[src/rtl/if_prefetch_stage.sv]
// Instruction-fetch stage with a prefetch queue in front of a valid/ready imem port.
// Redirects flush buffered words and squash responses that memory still owes.
module if_prefetch_stage #(
    parameter int unsigned     XLEN       = 32,
    parameter logic [XLEN-1:0] RESET_PC   = '0,
    parameter int unsigned     FIFO_DEPTH = 4
) (
    input  logic            clk,
    input  logic            reset_n,
    input  logic            BranchTaken,
    input  logic            Jal,
    input  logic            Jalr,
    input  logic [XLEN-1:0] br_pc,
    input  logic [XLEN-1:0] ImmExt,
    input  logic [XLEN-1:0] RD1,
    output logic            imem_req_valid,
    input  logic            imem_req_ready,
    output logic [XLEN-1:0] imem_addr,
    input  logic            imem_rsp_valid,
    input  logic [31:0]     imem_rsp_data,
    output logic            if_valid,
    input  logic            if_ready,
    output logic [XLEN-1:0] PC,
    output logic [31:0]     Instr,
    output logic [XLEN-1:0] PC_plus4
);
    localparam int unsigned PW = $clog2(FIFO_DEPTH);
    localparam int unsigned CW = PW + 1;
    // Squashed responses can pile up across back-to-back redirects, so give headroom.
    localparam int unsigned DW = CW + 2;

    logic [XLEN-1:0] fetch_pc;
    logic [PW-1:0]   rd_ptr;
    logic [CW-1:0]   count;
    logic [CW-1:0]   outstanding;
    logic [CW-1:0]   total;
    logic [DW-1:0]   drop_cnt;

    logic [XLEN-1:0] pc_mem    [FIFO_DEPTH];
    logic [31:0]     instr_mem [FIFO_DEPTH];

    logic            redirect;
    logic            req_fire;
    logic            rsp_take;
    logic            pop;
    logic [XLEN-1:0] target_sum;
    logic [XLEN-1:0] target;
    logic [PW-1:0]   wr_idx;
    logic [PW-1:0]   tag_idx;

    // Jal and BranchTaken share a target, so only Jalr needs to override it.
    always_comb begin
        // NOTE: defaults come first so no path through the block leaves a latch.
        target_sum = br_pc + ImmExt;
        if (Jalr) begin
            target_sum = RD1 + ImmExt;
        end
        target = target_sum & ~XLEN'(3);
    end

    assign redirect       = BranchTaken | Jal | Jalr;
    assign total          = count + outstanding;
    assign imem_req_valid = reset_n & ~redirect & (total < CW'(FIFO_DEPTH));
    assign imem_addr      = fetch_pc;
    assign req_fire       = imem_req_valid & imem_req_ready;
    assign rsp_take       = imem_rsp_valid & (drop_cnt == '0);
    assign if_valid       = (count != '0);
    assign pop            = if_valid & if_ready;

    // Ring order: head, buffered words, then tags still waiting for their data.
    assign wr_idx  = rd_ptr + count[PW-1:0];
    assign tag_idx = rd_ptr + total[PW-1:0];

    always_ff @(posedge clk) begin
        // NOTE: non-blocking assignments so every reader in this edge sees pre-edge state.
        if (!reset_n) begin
            fetch_pc    <= RESET_PC;
            rd_ptr      <= '0;
            count       <= '0;
            outstanding <= '0;
            drop_cnt    <= '0;
        end else if (redirect) begin
            fetch_pc    <= target;
            count       <= '0;
            outstanding <= '0;
            drop_cnt    <= drop_cnt + DW'(outstanding) - DW'(imem_rsp_valid);
        end else begin
            if (req_fire) begin
                fetch_pc <= fetch_pc + XLEN'(4);
            end
            if (pop) begin
                rd_ptr <= rd_ptr + PW'(1);
            end
            if (imem_rsp_valid && !rsp_take) begin
                drop_cnt <= drop_cnt - DW'(1);
            end
            count       <= count + CW'(rsp_take) - CW'(pop);
            outstanding <= outstanding + CW'(req_fire) - CW'(rsp_take);
        end
    end

    // NOTE: payload storage has no reset; if_valid qualifies every read of it.
    always_ff @(posedge clk) begin
        if (req_fire) begin
            pc_mem[tag_idx] <= fetch_pc;
        end
        if (rsp_take && reset_n && !redirect) begin
            instr_mem[wr_idx] <= imem_rsp_data;
        end
    end

    assign PC       = if_valid ? pc_mem[rd_ptr] : '0;
    assign Instr    = if_valid ? instr_mem[rd_ptr] : '0;
    assign PC_plus4 = if_valid ? pc_mem[rd_ptr] + XLEN'(4) : '0;

endmodule

[config.mk]
export PLATFORM = ihp-sg13g2
export DESIGN_NAME = if_prefetch_stage
export DESIGN_NICKNAME = d
export VERILOG_FILES = /design/src/rtl/if_prefetch_stage.sv
export SDC_FILE = /design/constraint.sdc
export NUM_CORES = 1
export LEC_CHECK = 0
export ABC_AREA = 1
export BUFFER_PORTS_ARGS = -buffer_cell sg13g2_buf_1
export CORE_MARGIN = 20
export CORE_UTILIZATION = 45
export DETAILED_ROUTE_END_ITERATION = 12
export PLACE_DENSITY_LB_ADDON = 0.08
export SYNTH_ARGS = -nofsm -noshare
export SYNTH_HDL_FRONTEND = slang
export SYNTH_SLANG_ARGS = --single-unit
[constraint.sdc]
create_clock -name clk -period 3.6 [get_ports clk]
set_clock_uncertainty 0.15 [all_clocks]
set_input_delay 0.18 -clock clk [delete_from_list [all_inputs] [get_ports clk]]
set_output_delay 0.18 -clock clk [all_outputs]
set_load 0.01 [all_outputs]
**Yosys cells after proc, flatten, opt, wreduce, memory -nomap -nowiden**

Memories as Yosys holds them, arrays and structs flattened. A register that Yosys moved wholly into a read port is not among the register bits.
Cells that the tools add are included.

- Bits in registers: 45
- Latch bits: 0
- Bits in writable memories: 256
- Memory bits (read-only): 0
- Output and inout port bits: 130
- Word-level logic and storage cells: 60
- Memories kept: 2

- Add/sub/neg operators: 15
- $mul: 0
- Div/mod/pow operators: 0
- Order comparisons: 1
- Equal/unequal tests: 0
- Shift operators: 0
- Mux-type cells: 16
- Bitwise gates (word level): 9
- Reductions and logical operators: 11

Memories:

| memory | depth | width | rd ports | clocked after Yosys merged registers in | write ports | RTL line | text |
|---|---|---|---|---|---|---|---|
| instr_mem | 4 | 32 | 1 | 1 | 1 | 40 | `logic [31:0] instr_mem [FIFO_DEPTH];` |
| pc_mem | 4 | 32 | 1 | 1 | 1 | 39 | `logic [XLEN-1:0] pc_mem [FIFO_DEPTH];` |

Operator list:

| kind | number |
|---|---|
| $mux W32 | 6 |
| $add A32 B3 Y32 const B | 2 |
| $add A32 B32 Y32 | 2 |
| $mux W5 | 2 |
| $mux W2 | 4 |
| $add A3 B1 Y3 | 2 |
| $sub A3 B1 Y3 | 2 |
| $add A5 B3 Y5 | 1 |
| $and A1 B1 Y1 | 5 |
| $logic_not A5 Y1 | 1 |
| $sub A5 B1 Y5 | 1 |
| $sub A5 B1 Y5 const B | 1 |
| $add A2 B2 Y2 | 2 |
| $mux W1 | 4 |
| $reduce_bool A2 Y1 | 2 |
| $add A3 B3 Y3 | 1 |
| $logic_and A1 B1 Y1 | 3 |
| $lt A3 B3 Y1 const B | 1 |
| $reduce_bool A3 Y1 | 1 |
| $add A2 B1 Y2 const B | 1 |
| $logic_not A1 Y1 | 2 |
| $not A1 Y1 | 2 |
| $or A1 B1 Y1 | 2 |
| $reduce_and A2 Y1 | 1 |
| $reduce_or A2 Y1 | 1 |

**Depth between registers and ports, before layout**

Gate-level depths: netlist (run 1).

- Word-level depth: 8
- Gate-level depth with buffers: 51
- Mapped depth without buffers: 50

**Least setup slack after synthesis (run 1)**

Ideal clock, no wire load.

- Path type: reg-to-reg
- Start: reg fetch_pc[2], in the netlist imem_addr[2]
- End: reg fetch_pc[31], in the netlist imem_addr[31]
- Data arrival time: 3,098 ps
- Required time: 3,327 ps
- Slack: 229 ps
- Stages on the path, launching flop included: 52
- Path buffers: 1
- Period minus slack after synthesis: 3,371 ps
- Path through: dfrbpq_1 > buf_8 > nand2_1 > nor2_2 > inv_4 > nor2_2 > nand2_2 > nor2_2 > inv_4 > nor3_2 > inv_4 > nor2_2 > inv_4 > nor2_2 > inv_1 > nor2_2 > inv_2 > nor2_2 > [... 16 more ...] > inv_4 > nor2_2 > inv_4 > nor2_1 > inv_2 > nor2_2 > inv_4 > nor2_2 > inv_4 > nor2_1 > inv_2 > nor2_2 > inv_4 > nor2_2 > nand2_1 > nand3_1 > nand2_1 > a21oi_1

- Longest elaborated chain between the ends: 3

Ends and longest elaborated chain:

| element | RTL line | text |
|---|---|---|
| start, declared | 32 | `logic [XLEN-1:0] fetch_pc;` |
| start signal, assigned | 83 | `fetch_pc <= target;` |
| start signal, assigned | 89 | `fetch_pc <= fetch_pc + XLEN'(4);` |
| $add A32 B3 Y32 | 89 |  |
| $mux W32 | 88 | `if (req_fire) begin` |
| $mux W32 | 82 | `end else if (redirect) begin` |

Every way passes these cells. The select of a mux whose other input is x is not followed.
A chain may end at the register's enable or synchronous reset.

==> results of run 1 <==
area by class of cell:
class | instances | area (um2)
fill | 3814 | 28800
inverter | 220 | 1440
tie | 299 | 2170
sequential | 293 | 14400
clock buffer | 50 | 2050
timing repair buffer | 572 | 4580
multi-input combinational | 1467 | 13600
per-layer routing:
| layer | track usage | up-vias | share of wire |
|---|---|---|---|
| Metal1 | - | 8417 | - |
| Metal2 | 0.213 | 6714 | 0.51 |
| Metal3 | 0.158 | 160 | 0.47 |
| Metal4 | 0.0000474 | 0 | 0.020 |
| Metal5 | 0 | - | 0 |
path summary, 6_finish.rpt:
| check | startpoint | endpoint | slack [ps] | depth (start not counted) |
|---|---|---|---|---|
| min reg2reg | instr_mem[0][12]$_DFFE_PP_ | instr_mem[0][12]$_DFFE_PP_ | 140 | 2 |
| max | register | PC_plus4[31] | -230 | 49 |
| min | reset_n | imem_addr[13]$_SDFFE_PN0P_ | 40 | 3 |
| max reg2reg | imem_addr[4]$_SDFFE_PN0P_ | imem_addr[19]$_SDFFE_PN0P_ | -10 | 49 |
cell usage in the layout (no fill, tap or decap), types with 8 or more instances in the layout:
cell and n:
inv_2 37, nor2_2 45, nand2_2 21, dlygate4sd3_1 32, nand3_1 71, a21oi_2 8
nor2_1 73, buf_8 15, a21oi_1 182, nor3_1 18, inv_1 152, nor2b_1 9
nand2b_1 81, mux2_1 14, o21ai_1 353, buf_16 40, buf_2 15, a221oi_1 23
or2_2 10, dfrbpq_1 290, mux2_2 15, buf_1 516, inv_4 30, xnor2_1 45
a21o_1 23, tiehi 293, nand2_1 421, xor2_1 22
sequential cells by signal, summed over array words and instances, names as in the netlist, named ones only:
signal,flops
instr_mem,128
pc_mem,120
imem_addr,30
drop_cnt,5
count,3
outstanding,3
rd_ptr,2
stage by stage:
step / total power [W] / std cells / setup WS (ps) / TNS [ps] / util
after floorplan: 0.00561 / 2431 / 229 / 0 / -
after global placement: 0.00583 / 2757 / 75.7 / 0 / 0.522
after detailed placement: 0.00586 / 2757 / -15.3 / -15.3 / 0.522
after CTS: 0.00867 / 2845 / -298 / -665 / 0.561
after global routing: 0.00895 / 2901 / -605 / -3150 / 0.569
final: 0.00865 / 2901 / -232 / -520 / 0.569
logic make-up (layout without fill, tap and decap cells):
group,Yosys count,after routing,share of synthesized area
compound gates,594,594,0.183
other cells,2,299,0.000473
flops,293,293,0.468
mux,29,29,0.0180
buf+inv,372,842,0.0931
simple gates,777,777,0.206
xor+xnor,67,67,0.0317
worst max-delay path, delay by kind of cell (launching register included):
kind | cells | cell delay (ps)
compound gates | 2 | 130
xor+xnor | 1 | 110
buf+inv | 16 | 730
flops | 1 | 230
simple gates | 30 | 2030
what timing repair did:
item	in CTS	in global routing
hold endpoints to repair	125	0
setup buffers	6	82
setup endpoints to repair	6	11
hold buffers	32	0
resized for setup	6	36
pin swaps	4	28
power groups by stage:
stage	Combinational (W)	Clock [W]	Sequential [W]
after global placement	0.000880	0	0.00495
after global routing	0.00107	0.00294	0.00494
after detailed placement	0.000900	0	0.00496
after CTS	0.000928	0.00282	0.00492
after floorplan	0.000689	0	0.00492
final	0.000935	0.00279	0.00492
==> metrics.cfg, run 1 <==
[yosys]
synth_top_area_frac = 0.468
synth.most_common_cell = nand2_1
synth_seq_area_share = 0.468
synth.distinct_cells = 38
syn_area_um2 = 30700
yosys.area.top_type = dfrbpq_1
yosys-top-cells-area = dfrbpq_1, o21ai_1, nand2_1, a21oi_1, buf_1
postSynthCellCount = 2134
synth.avg_cell_area_um2 = 14.4
synth_top_flop_cell = dfrbpq_1
ys_ff_latch = 293
yosys_warnings = 1
yosys-top-cells-count = nand2_1, o21ai_1, dfrbpq_1, a21oi_1, inv_1

[placed_design]
place_area_um2 = 34900
portBuffers = 259
globalplace.congestion = 0.576
dpl.hpwl_um = 52300

[sta]
drv_fanout = 0
timing.final.ws_setup_ps = -232
worst_pin_slew_ps = 378
rsz0062_at_grt = true
max_freq_ghz = 0.261
setup-violations-final = 4
drv_slew = 0
post-route-min-period_ps = 3830
whs_ps = 35.0
slew_headroom = 0.849
fin_crit_sh = 1.06
hold_violations = 0

[clock_network]
clock-root-buffer = buf_8
cts_tree = built
htree_levels = 3
cts-buffers-inserted = 46
clkTransAtPathRegs_ps = 20
cts_buffer_depth = 3
cts.sinks = 293
clk_latency_ps = 310

[run_status]
violations = setup timing
status = finished, violations left

[critical_path]
critical-path-max-stage-delay_ps = 230
critPathMaxFanout = 5
required_ps = 3270
arrival_ps = 3500
worst_path_most_repeated_cell = nor2_2
startpoint_type = register
worst-setup-path-type = reg -> out
slowest_stage = dfrbpq_2
cp-end-kind = primary output

[die]
core_area_um2 = 67000
tap-cell-count = 0
die_h_um = 301
pin_count = 266
rows = 68
initial_core_util = 0.458
die-width_um = 301
dieArea_um2 = 90700

[layout]
diodes = 0
drive_gt1_frac = 0.0876
area_growth_syn_to_layout_pct = 24.3
finalNetCount = 3035
fin_area_um2 = 38200

[route]
ant_nets = 0
via_per_inst = 5.27
wl_metal4_um = 1330
via_count = 15300
drt_iter0_markers = 648
wl_per_cell_um = 22.6
wirelength_um = 65600
drc = 0
wl_metal3_um = 30700
drt_pass1_iterations = 4
wl_metal2_um = 33600

[power]
p_per_area_nw_per_um2 = 227
intPower_w = 0.00701
p_sw_frac = 0.189
switching_power_w = 0.00164
p_seq_frac = 0.569
p_clk_frac = 0.323
power.leakage_nw = 1980
ir_drop_uv = 6340
pwr-share-comb = 0.108

[worst_hold_path]
hold_path.class = in -> reg

[global_route]
grt_max_degree = 9
grt_overflow_total = 0
grt_pass1_vias = 15600
grt_pass1_wl_um = 100000
track_usage = 0.0916
antenna_found_initial = 0

[run]
max_cap_viol_count = 0

Power figures use the tool's default switching activity.
==> inputs of run 2 (changes only) <==
==> constraint.sdc (replaced) <==
create_clock -name clk -period 4.8 [get_ports clk]
set_clock_uncertainty 0.15 [all_clocks]
set_input_delay 0.24 -clock clk [delete_from_list [all_inputs] [get_ports clk]]
set_output_delay 0.24 -clock clk [all_outputs]
set_load 0.01 [all_outputs]
==> run 2 against run 1 <==
  * The run now ends clean
  * Combinational power decreased by 28%
  * Die area unchanged
  * First-iteration DRC count decreased by 2.2%
  * Cell count decreased by 4.8%
  * Sequential power decreased by 25%
  * Total power decreased by 25%
  * Critical path type unchanged
  * Largest cell class unchanged
  * Highest routed layer unchanged
==> metrics.cfg, run 2 (synthesis results as in run 1) <==
[layout]
layout_common_cells = nand2_1, buf_1, o21ai_1
top_register = instr_mem
largest_register_ffs = 128
finalNonFillerCells = 2762
area_growth_syn_to_layout_pct = 19.6
finalNetCount = 2896
drive_gt1_frac = 0.0753
final_common_cell = nand2_1
diodes = 0
fin_util = 0.548

[worst_hold_path]
hp-start = imem_rsp_data[5]
holdPathStages = 3
min_to = instr_mem[1][5]$_DFFE_PP_
hold_path.class = in -> reg

[sta]
slew_headroom = 0.852
setup-violations-final = 0
whs_ps = 23.1
timing.final.ws_setup_ps = 441
hold_violations = 0
setup_tns_ps = 0
max_freq_ghz = 0.229
worst_pin_slew_ps = 372
fin_crit_sh = 0.908
post-route-min-period_ps = 4360
rsz0062_at_grt = false
drv_fanout = 0
drv_slew = 0

[clock_network]
postCtsSetupRepairBufs = 0
cts.sinks = 293
cts_buffer_depth = 3
clk_latency_ps = 310
clkTransAtPathRegs_ps = 30
clock-root-buffer = buf_8
htree_levels = 3
cts_tree = built
cts-buffers-inserted = 46

[die]
tap-cell-count = 0
rows = 68
core_area_um2 = 67000
pin_count = 266
initial_core_util = 0.458
die-width_um = 301
die_h_um = 301
dieArea_um2 = 90700

[critical_path]
arrival_ps = 3970
cp_num_buf_inv = 17
worst-setup-path-type = reg -> out
r2r_start = imem_addr[2]$_SDFFE_PN0P_
critical-path-max-stage-delay_ps = 260
cp-end-kind = primary output
reg2reg_slack_ps = 1060
worst_path_most_repeated_cell = nor2_2
r2r_cells = 50
startpoint_type = register
slowest_stage = dfrbpq_1
crit_family = simple AND/OR/NAND/NOR gates
timing.rr.end = imem_addr[31]$_SDFFE_PN0P_
required_ps = 4410
critPathMaxFanout = 8

[run]
max_cap_viol_count = 0

[route]
wl_per_cell_um = 23.2
wirelength_um = 64100
drt_pass1_iterations = 4
drt_iter0_markers = 634
via_count = 14800
via_per_inst = 5.37
ant_nets = 0
drc = 0

[power]
power.leakage_nw = 2050
ir_drop_uv = 7250
p_per_area_nw_per_um2 = 176

[global_route]
grt_max_degree = 9
antenna_found_initial = 0
grt_overflow_total = 0
grt_pass1_vias = 15400
track_usage = 0.0906
grt_pass1_wl_um = 98800

[placed_design]
portBuffers = 259
dpl.hpwl_um = 52400
dp_worst_setup_slack_ps = 716
globalplace.congestion = 0.576
dpl.cell_count = 2701

[run_status]
status = completed

-- run 2: cell count changes in the layout (fill, tap and decap cells not counted), moves of 3 or more --
cell,delta
a21oi_2,-7
a21oi_1,+7
nor3_2,-4
buf_2,-13
dfrbpq_1,+3
inv_1,+3
nor3_1,+4
buf_8,-5
buf_4,-4
buf_1,-96
nor2_1,+5
dlygate4sd3_1,-21
nor2_2,-5
dfrbpq_2,-3
-- run 2: cell type report --
class                   count  area [um2]
fillers                  3859       30300
flip-flops and latches    293       14400
multi-input cells        1467       13500
repair buffers            433        3250
tie cells                 299        2170
clock buffers              50        2050
inverters                 220        1430
-- run 2: routing by layer --
layer,GRT usage,vias to the layer above,wire [um]
Metal5,0,-,0
Metal4,0,0,899
Metal3,0.158,166,30600
Metal2,0.208,6546,32500
Metal1,-,8117,-
-- run 2: worst max path at each step --
stage | startpoint | endpoint | slack, ps | depth (start not counted)
after floorplan | imem_addr[2]$_SDFFE_PN0P_ | imem_addr[31]$_SDFFE_PN0P_ | 1430 | 51
after global placement | register | PC_plus4[31] | 790 | 48
after detailed placement | register | PC_plus4[31] | 720 | 48
after CTS | register | PC_plus4[31] | 360 | 48
after global routing | register | PC_plus4[31] | 30 | 48
final | register | PC_plus4[31] | 440 | 48
-- run 2: metrics by stage --
step | total power, W | instance area, um2
floorplan | 0.00420 | 32800
global placement | 0.00436 | 34500
detailed placement | 0.00438 | 34500
CTS | 0.00648 | 36700
global route | 0.00667 | 36700
finish | 0.00645 | 36700
-- run 2: timing repair --
item / 4_1_cts / 5_1_grt
setup endpoints to repair: 0 / 2
resized for setup: 0 / 1
endpoints found under the hold margin: 21 / 1
hold buffers: 10 / 1
-- run 2: where the power goes --
group / switching, W / total (W) / internal (W)
combinational: 0.000393 / 0.000674 / 0.000280
sequential: 0.0000893 / 0.00369 / 0.00360
clock: 0.000722 / 0.00208 / 0.00136
-- run 2: worst reg2reg max path, delay by kind of cell (launching register included) --
family	cells	stage delay (ps)
AOI/OAI and AO/OA	1	80
buffers and inverters	21	940
DFF	1	260
and+or+nand+nor	28	2190
==> inputs of run 3 (changes only) <==
--- a/config.mk
+++ b/config.mk
@@ -6,10 +6,10 @@
 export NUM_CORES = 1
 export LEC_CHECK = 0
 export ABC_AREA = 1
-export BUFFER_PORTS_ARGS = -buffer_cell sg13g2_buf_1
 export CORE_MARGIN = 20
 export CORE_UTILIZATION = 45
 export DETAILED_ROUTE_END_ITERATION = 12
+export DONT_BUFFER_PORTS = 1
 export PLACE_DENSITY_LB_ADDON = 0.08
 export SYNTH_ARGS = -nofsm -noshare
 export SYNTH_HDL_FRONTEND = slang
==> run 3 against run 2 <==
  * Sequential power barely moved
  * Utilization shrank 2.2 points
  * Combinational power down 7.1%
  * Routed wire length shrank 2.6%
  * First-iteration DRC count decreased by 17%
  * Largest cell class unchanged
==> metrics.cfg, run 3 (synthesis results as in run 1) <==
[layout]
layout_common_cells = nand2_1, o21ai_1, tiehi
fillers = 3855
regArea_um2 = 14400
diodes = 0
largest_register_ffs = 128
drive_gt1_frac = 0.0834
multi_input_area_um2 = 13500
final_common_cell = nand2_1
finalNetCount = 2663
area_growth_syn_to_layout_pct = 14.8
top_register = instr_mem

[route]
ant_nets = 0
wirelength_um = 62400
drt_pass1_iterations = 4
wl_per_cell_um = 24.7
drc = 0
via_per_inst = 5.56
drt_iter0_markers = 528
via_count = 14100

[placed_design]
dpl.hpwl_um = 50500
globalplace.congestion = 0.582
portBuffers = 0
dp_worst_setup_slack_ps = 639

[sta]
worst_pin_slew_ps = 840
rsz0062_at_grt = false
max_freq_ghz = 0.231
fin_crit_sh = 0.901
post-route-min-period_ps = 4320
timing.final.ws_setup_ps = 476
setup-violations-final = 0
drv_slew = 0
hold_violations = 0
drv_fanout = 0
setup_tns_ps = 0
slew_headroom = 0.665

[clock_network]
cts_buffer_depth = 3
postCtsSetupRepairBufs = 0
clk_latency_ps = 310
htree_levels = 3
clock-root-buffer = buf_8
clkTransAtPathRegs_ps = 30
cts-buffers-inserted = 46
cts.sinks = 293
cts_tree = built

[power]
power.leakage_nw = 2150
ir_drop_uv = 10700
p_per_area_nw_per_um2 = 182

[critical_path]
cp_num_buf_inv = 16
startpoint_type = register
slowest_stage = dfrbpq_2
crit_family = simple AND/OR/NAND/NOR gates
cp-end-kind = primary output
critPathMaxFanout = 7
required_ps = 4410
critical-path-max-stage-delay_ps = 210
arrival_ps = 3930
worst-setup-path-type = reg -> out
worst_path_most_repeated_cell = nor2_2

[global_route]
grt_pass1_wl_um = 95500
grt_max_degree = 36
antenna_found_initial = 0
grt_pass1_vias = 14600
track_usage = 0.0887
grt_overflow_total = 0

[die]
core_area_um2 = 67000
die_h_um = 301
initial_core_util = 0.458
rows = 68
tap-cell-count = 0
die-width_um = 301
pin_count = 266
dieArea_um2 = 90700

[run]
max_cap_viol_count = 0

[worst_hold_path]
hold_path.class = in -> reg

[run_status]
status = completed

## run 3: stage by stage
step	utilization	instances	hold WS, ps	total power (W)	cell area [um2]
floorplan	-	2431	116	0.00420	32800
global placement	0.487	2441	125	0.00432	32600
detailed placement	0.487	2441	129	0.00434	32600
CTS	0.525	2525	8.14	0.00644	35200
global route	0.526	2529	16.2	0.00664	35200
finish	0.526	2529	34.0	0.00641	35200
## run 3: layout make-up
type,count,area share
Multi-Input combinational cell,1467,0.382
Timing Repair Buffer,200,0.0503
Inverter,220,0.0406
Tie cell,299,0.0616
Sequential cell,293,0.407
Clock buffer,50,0.0582
## run 3: final timing paths
kind,start,end,slack (ps),cells after the start
min,ImmExt[14],imem_addr[15]$_SDFFE_PN0P_,30,4
max reg2reg,imem_addr[2]$_SDFFE_PN0P_,imem_addr[31]$_SDFFE_PN0P_,1040,50
max,register,PC_plus4[31],480,49
min reg2reg,instr_mem[1][19]$_DFFE_PP_,instr_mem[1][19]$_DFFE_PP_,130,2
## run 3: power by group
part / total [W] / internal (W) / switching (W)
sequential: 0.00371 / 0.00360 / 0.000105
clock: 0.00208 / 0.00136 / 0.000722
combinational: 0.000626 / 0.000263 / 0.000362
## run 3: timing repair
action | CTS | global route
resized for setup | 0 | 4
hold buffers | 34 | 0
hold endpoints to repair | 153 | 0
endpoints found under the setup margin | 0 | 2
## run 3: layer usage
| metal | vias up | GRT usage | wire, um |
|---|---|---|---|
| Metal5 | - | 0 | 0 |
| Metal4 | 0 | 0.00142 | 976 |
| Metal3 | 134 | 0.161 | 30500 |
| Metal2 | 6267 | 0.196 | 30900 |
| Metal1 | 7650 | - | - |
## run 3: worst register-to-register path: cells and delay by family (launching register included)
family	cells	stage delay (ps)
and+or+nand+nor	28	2210
DFF	1	290
AOI/OAI and AO/OA	1	80
buffers and inverters	21	930
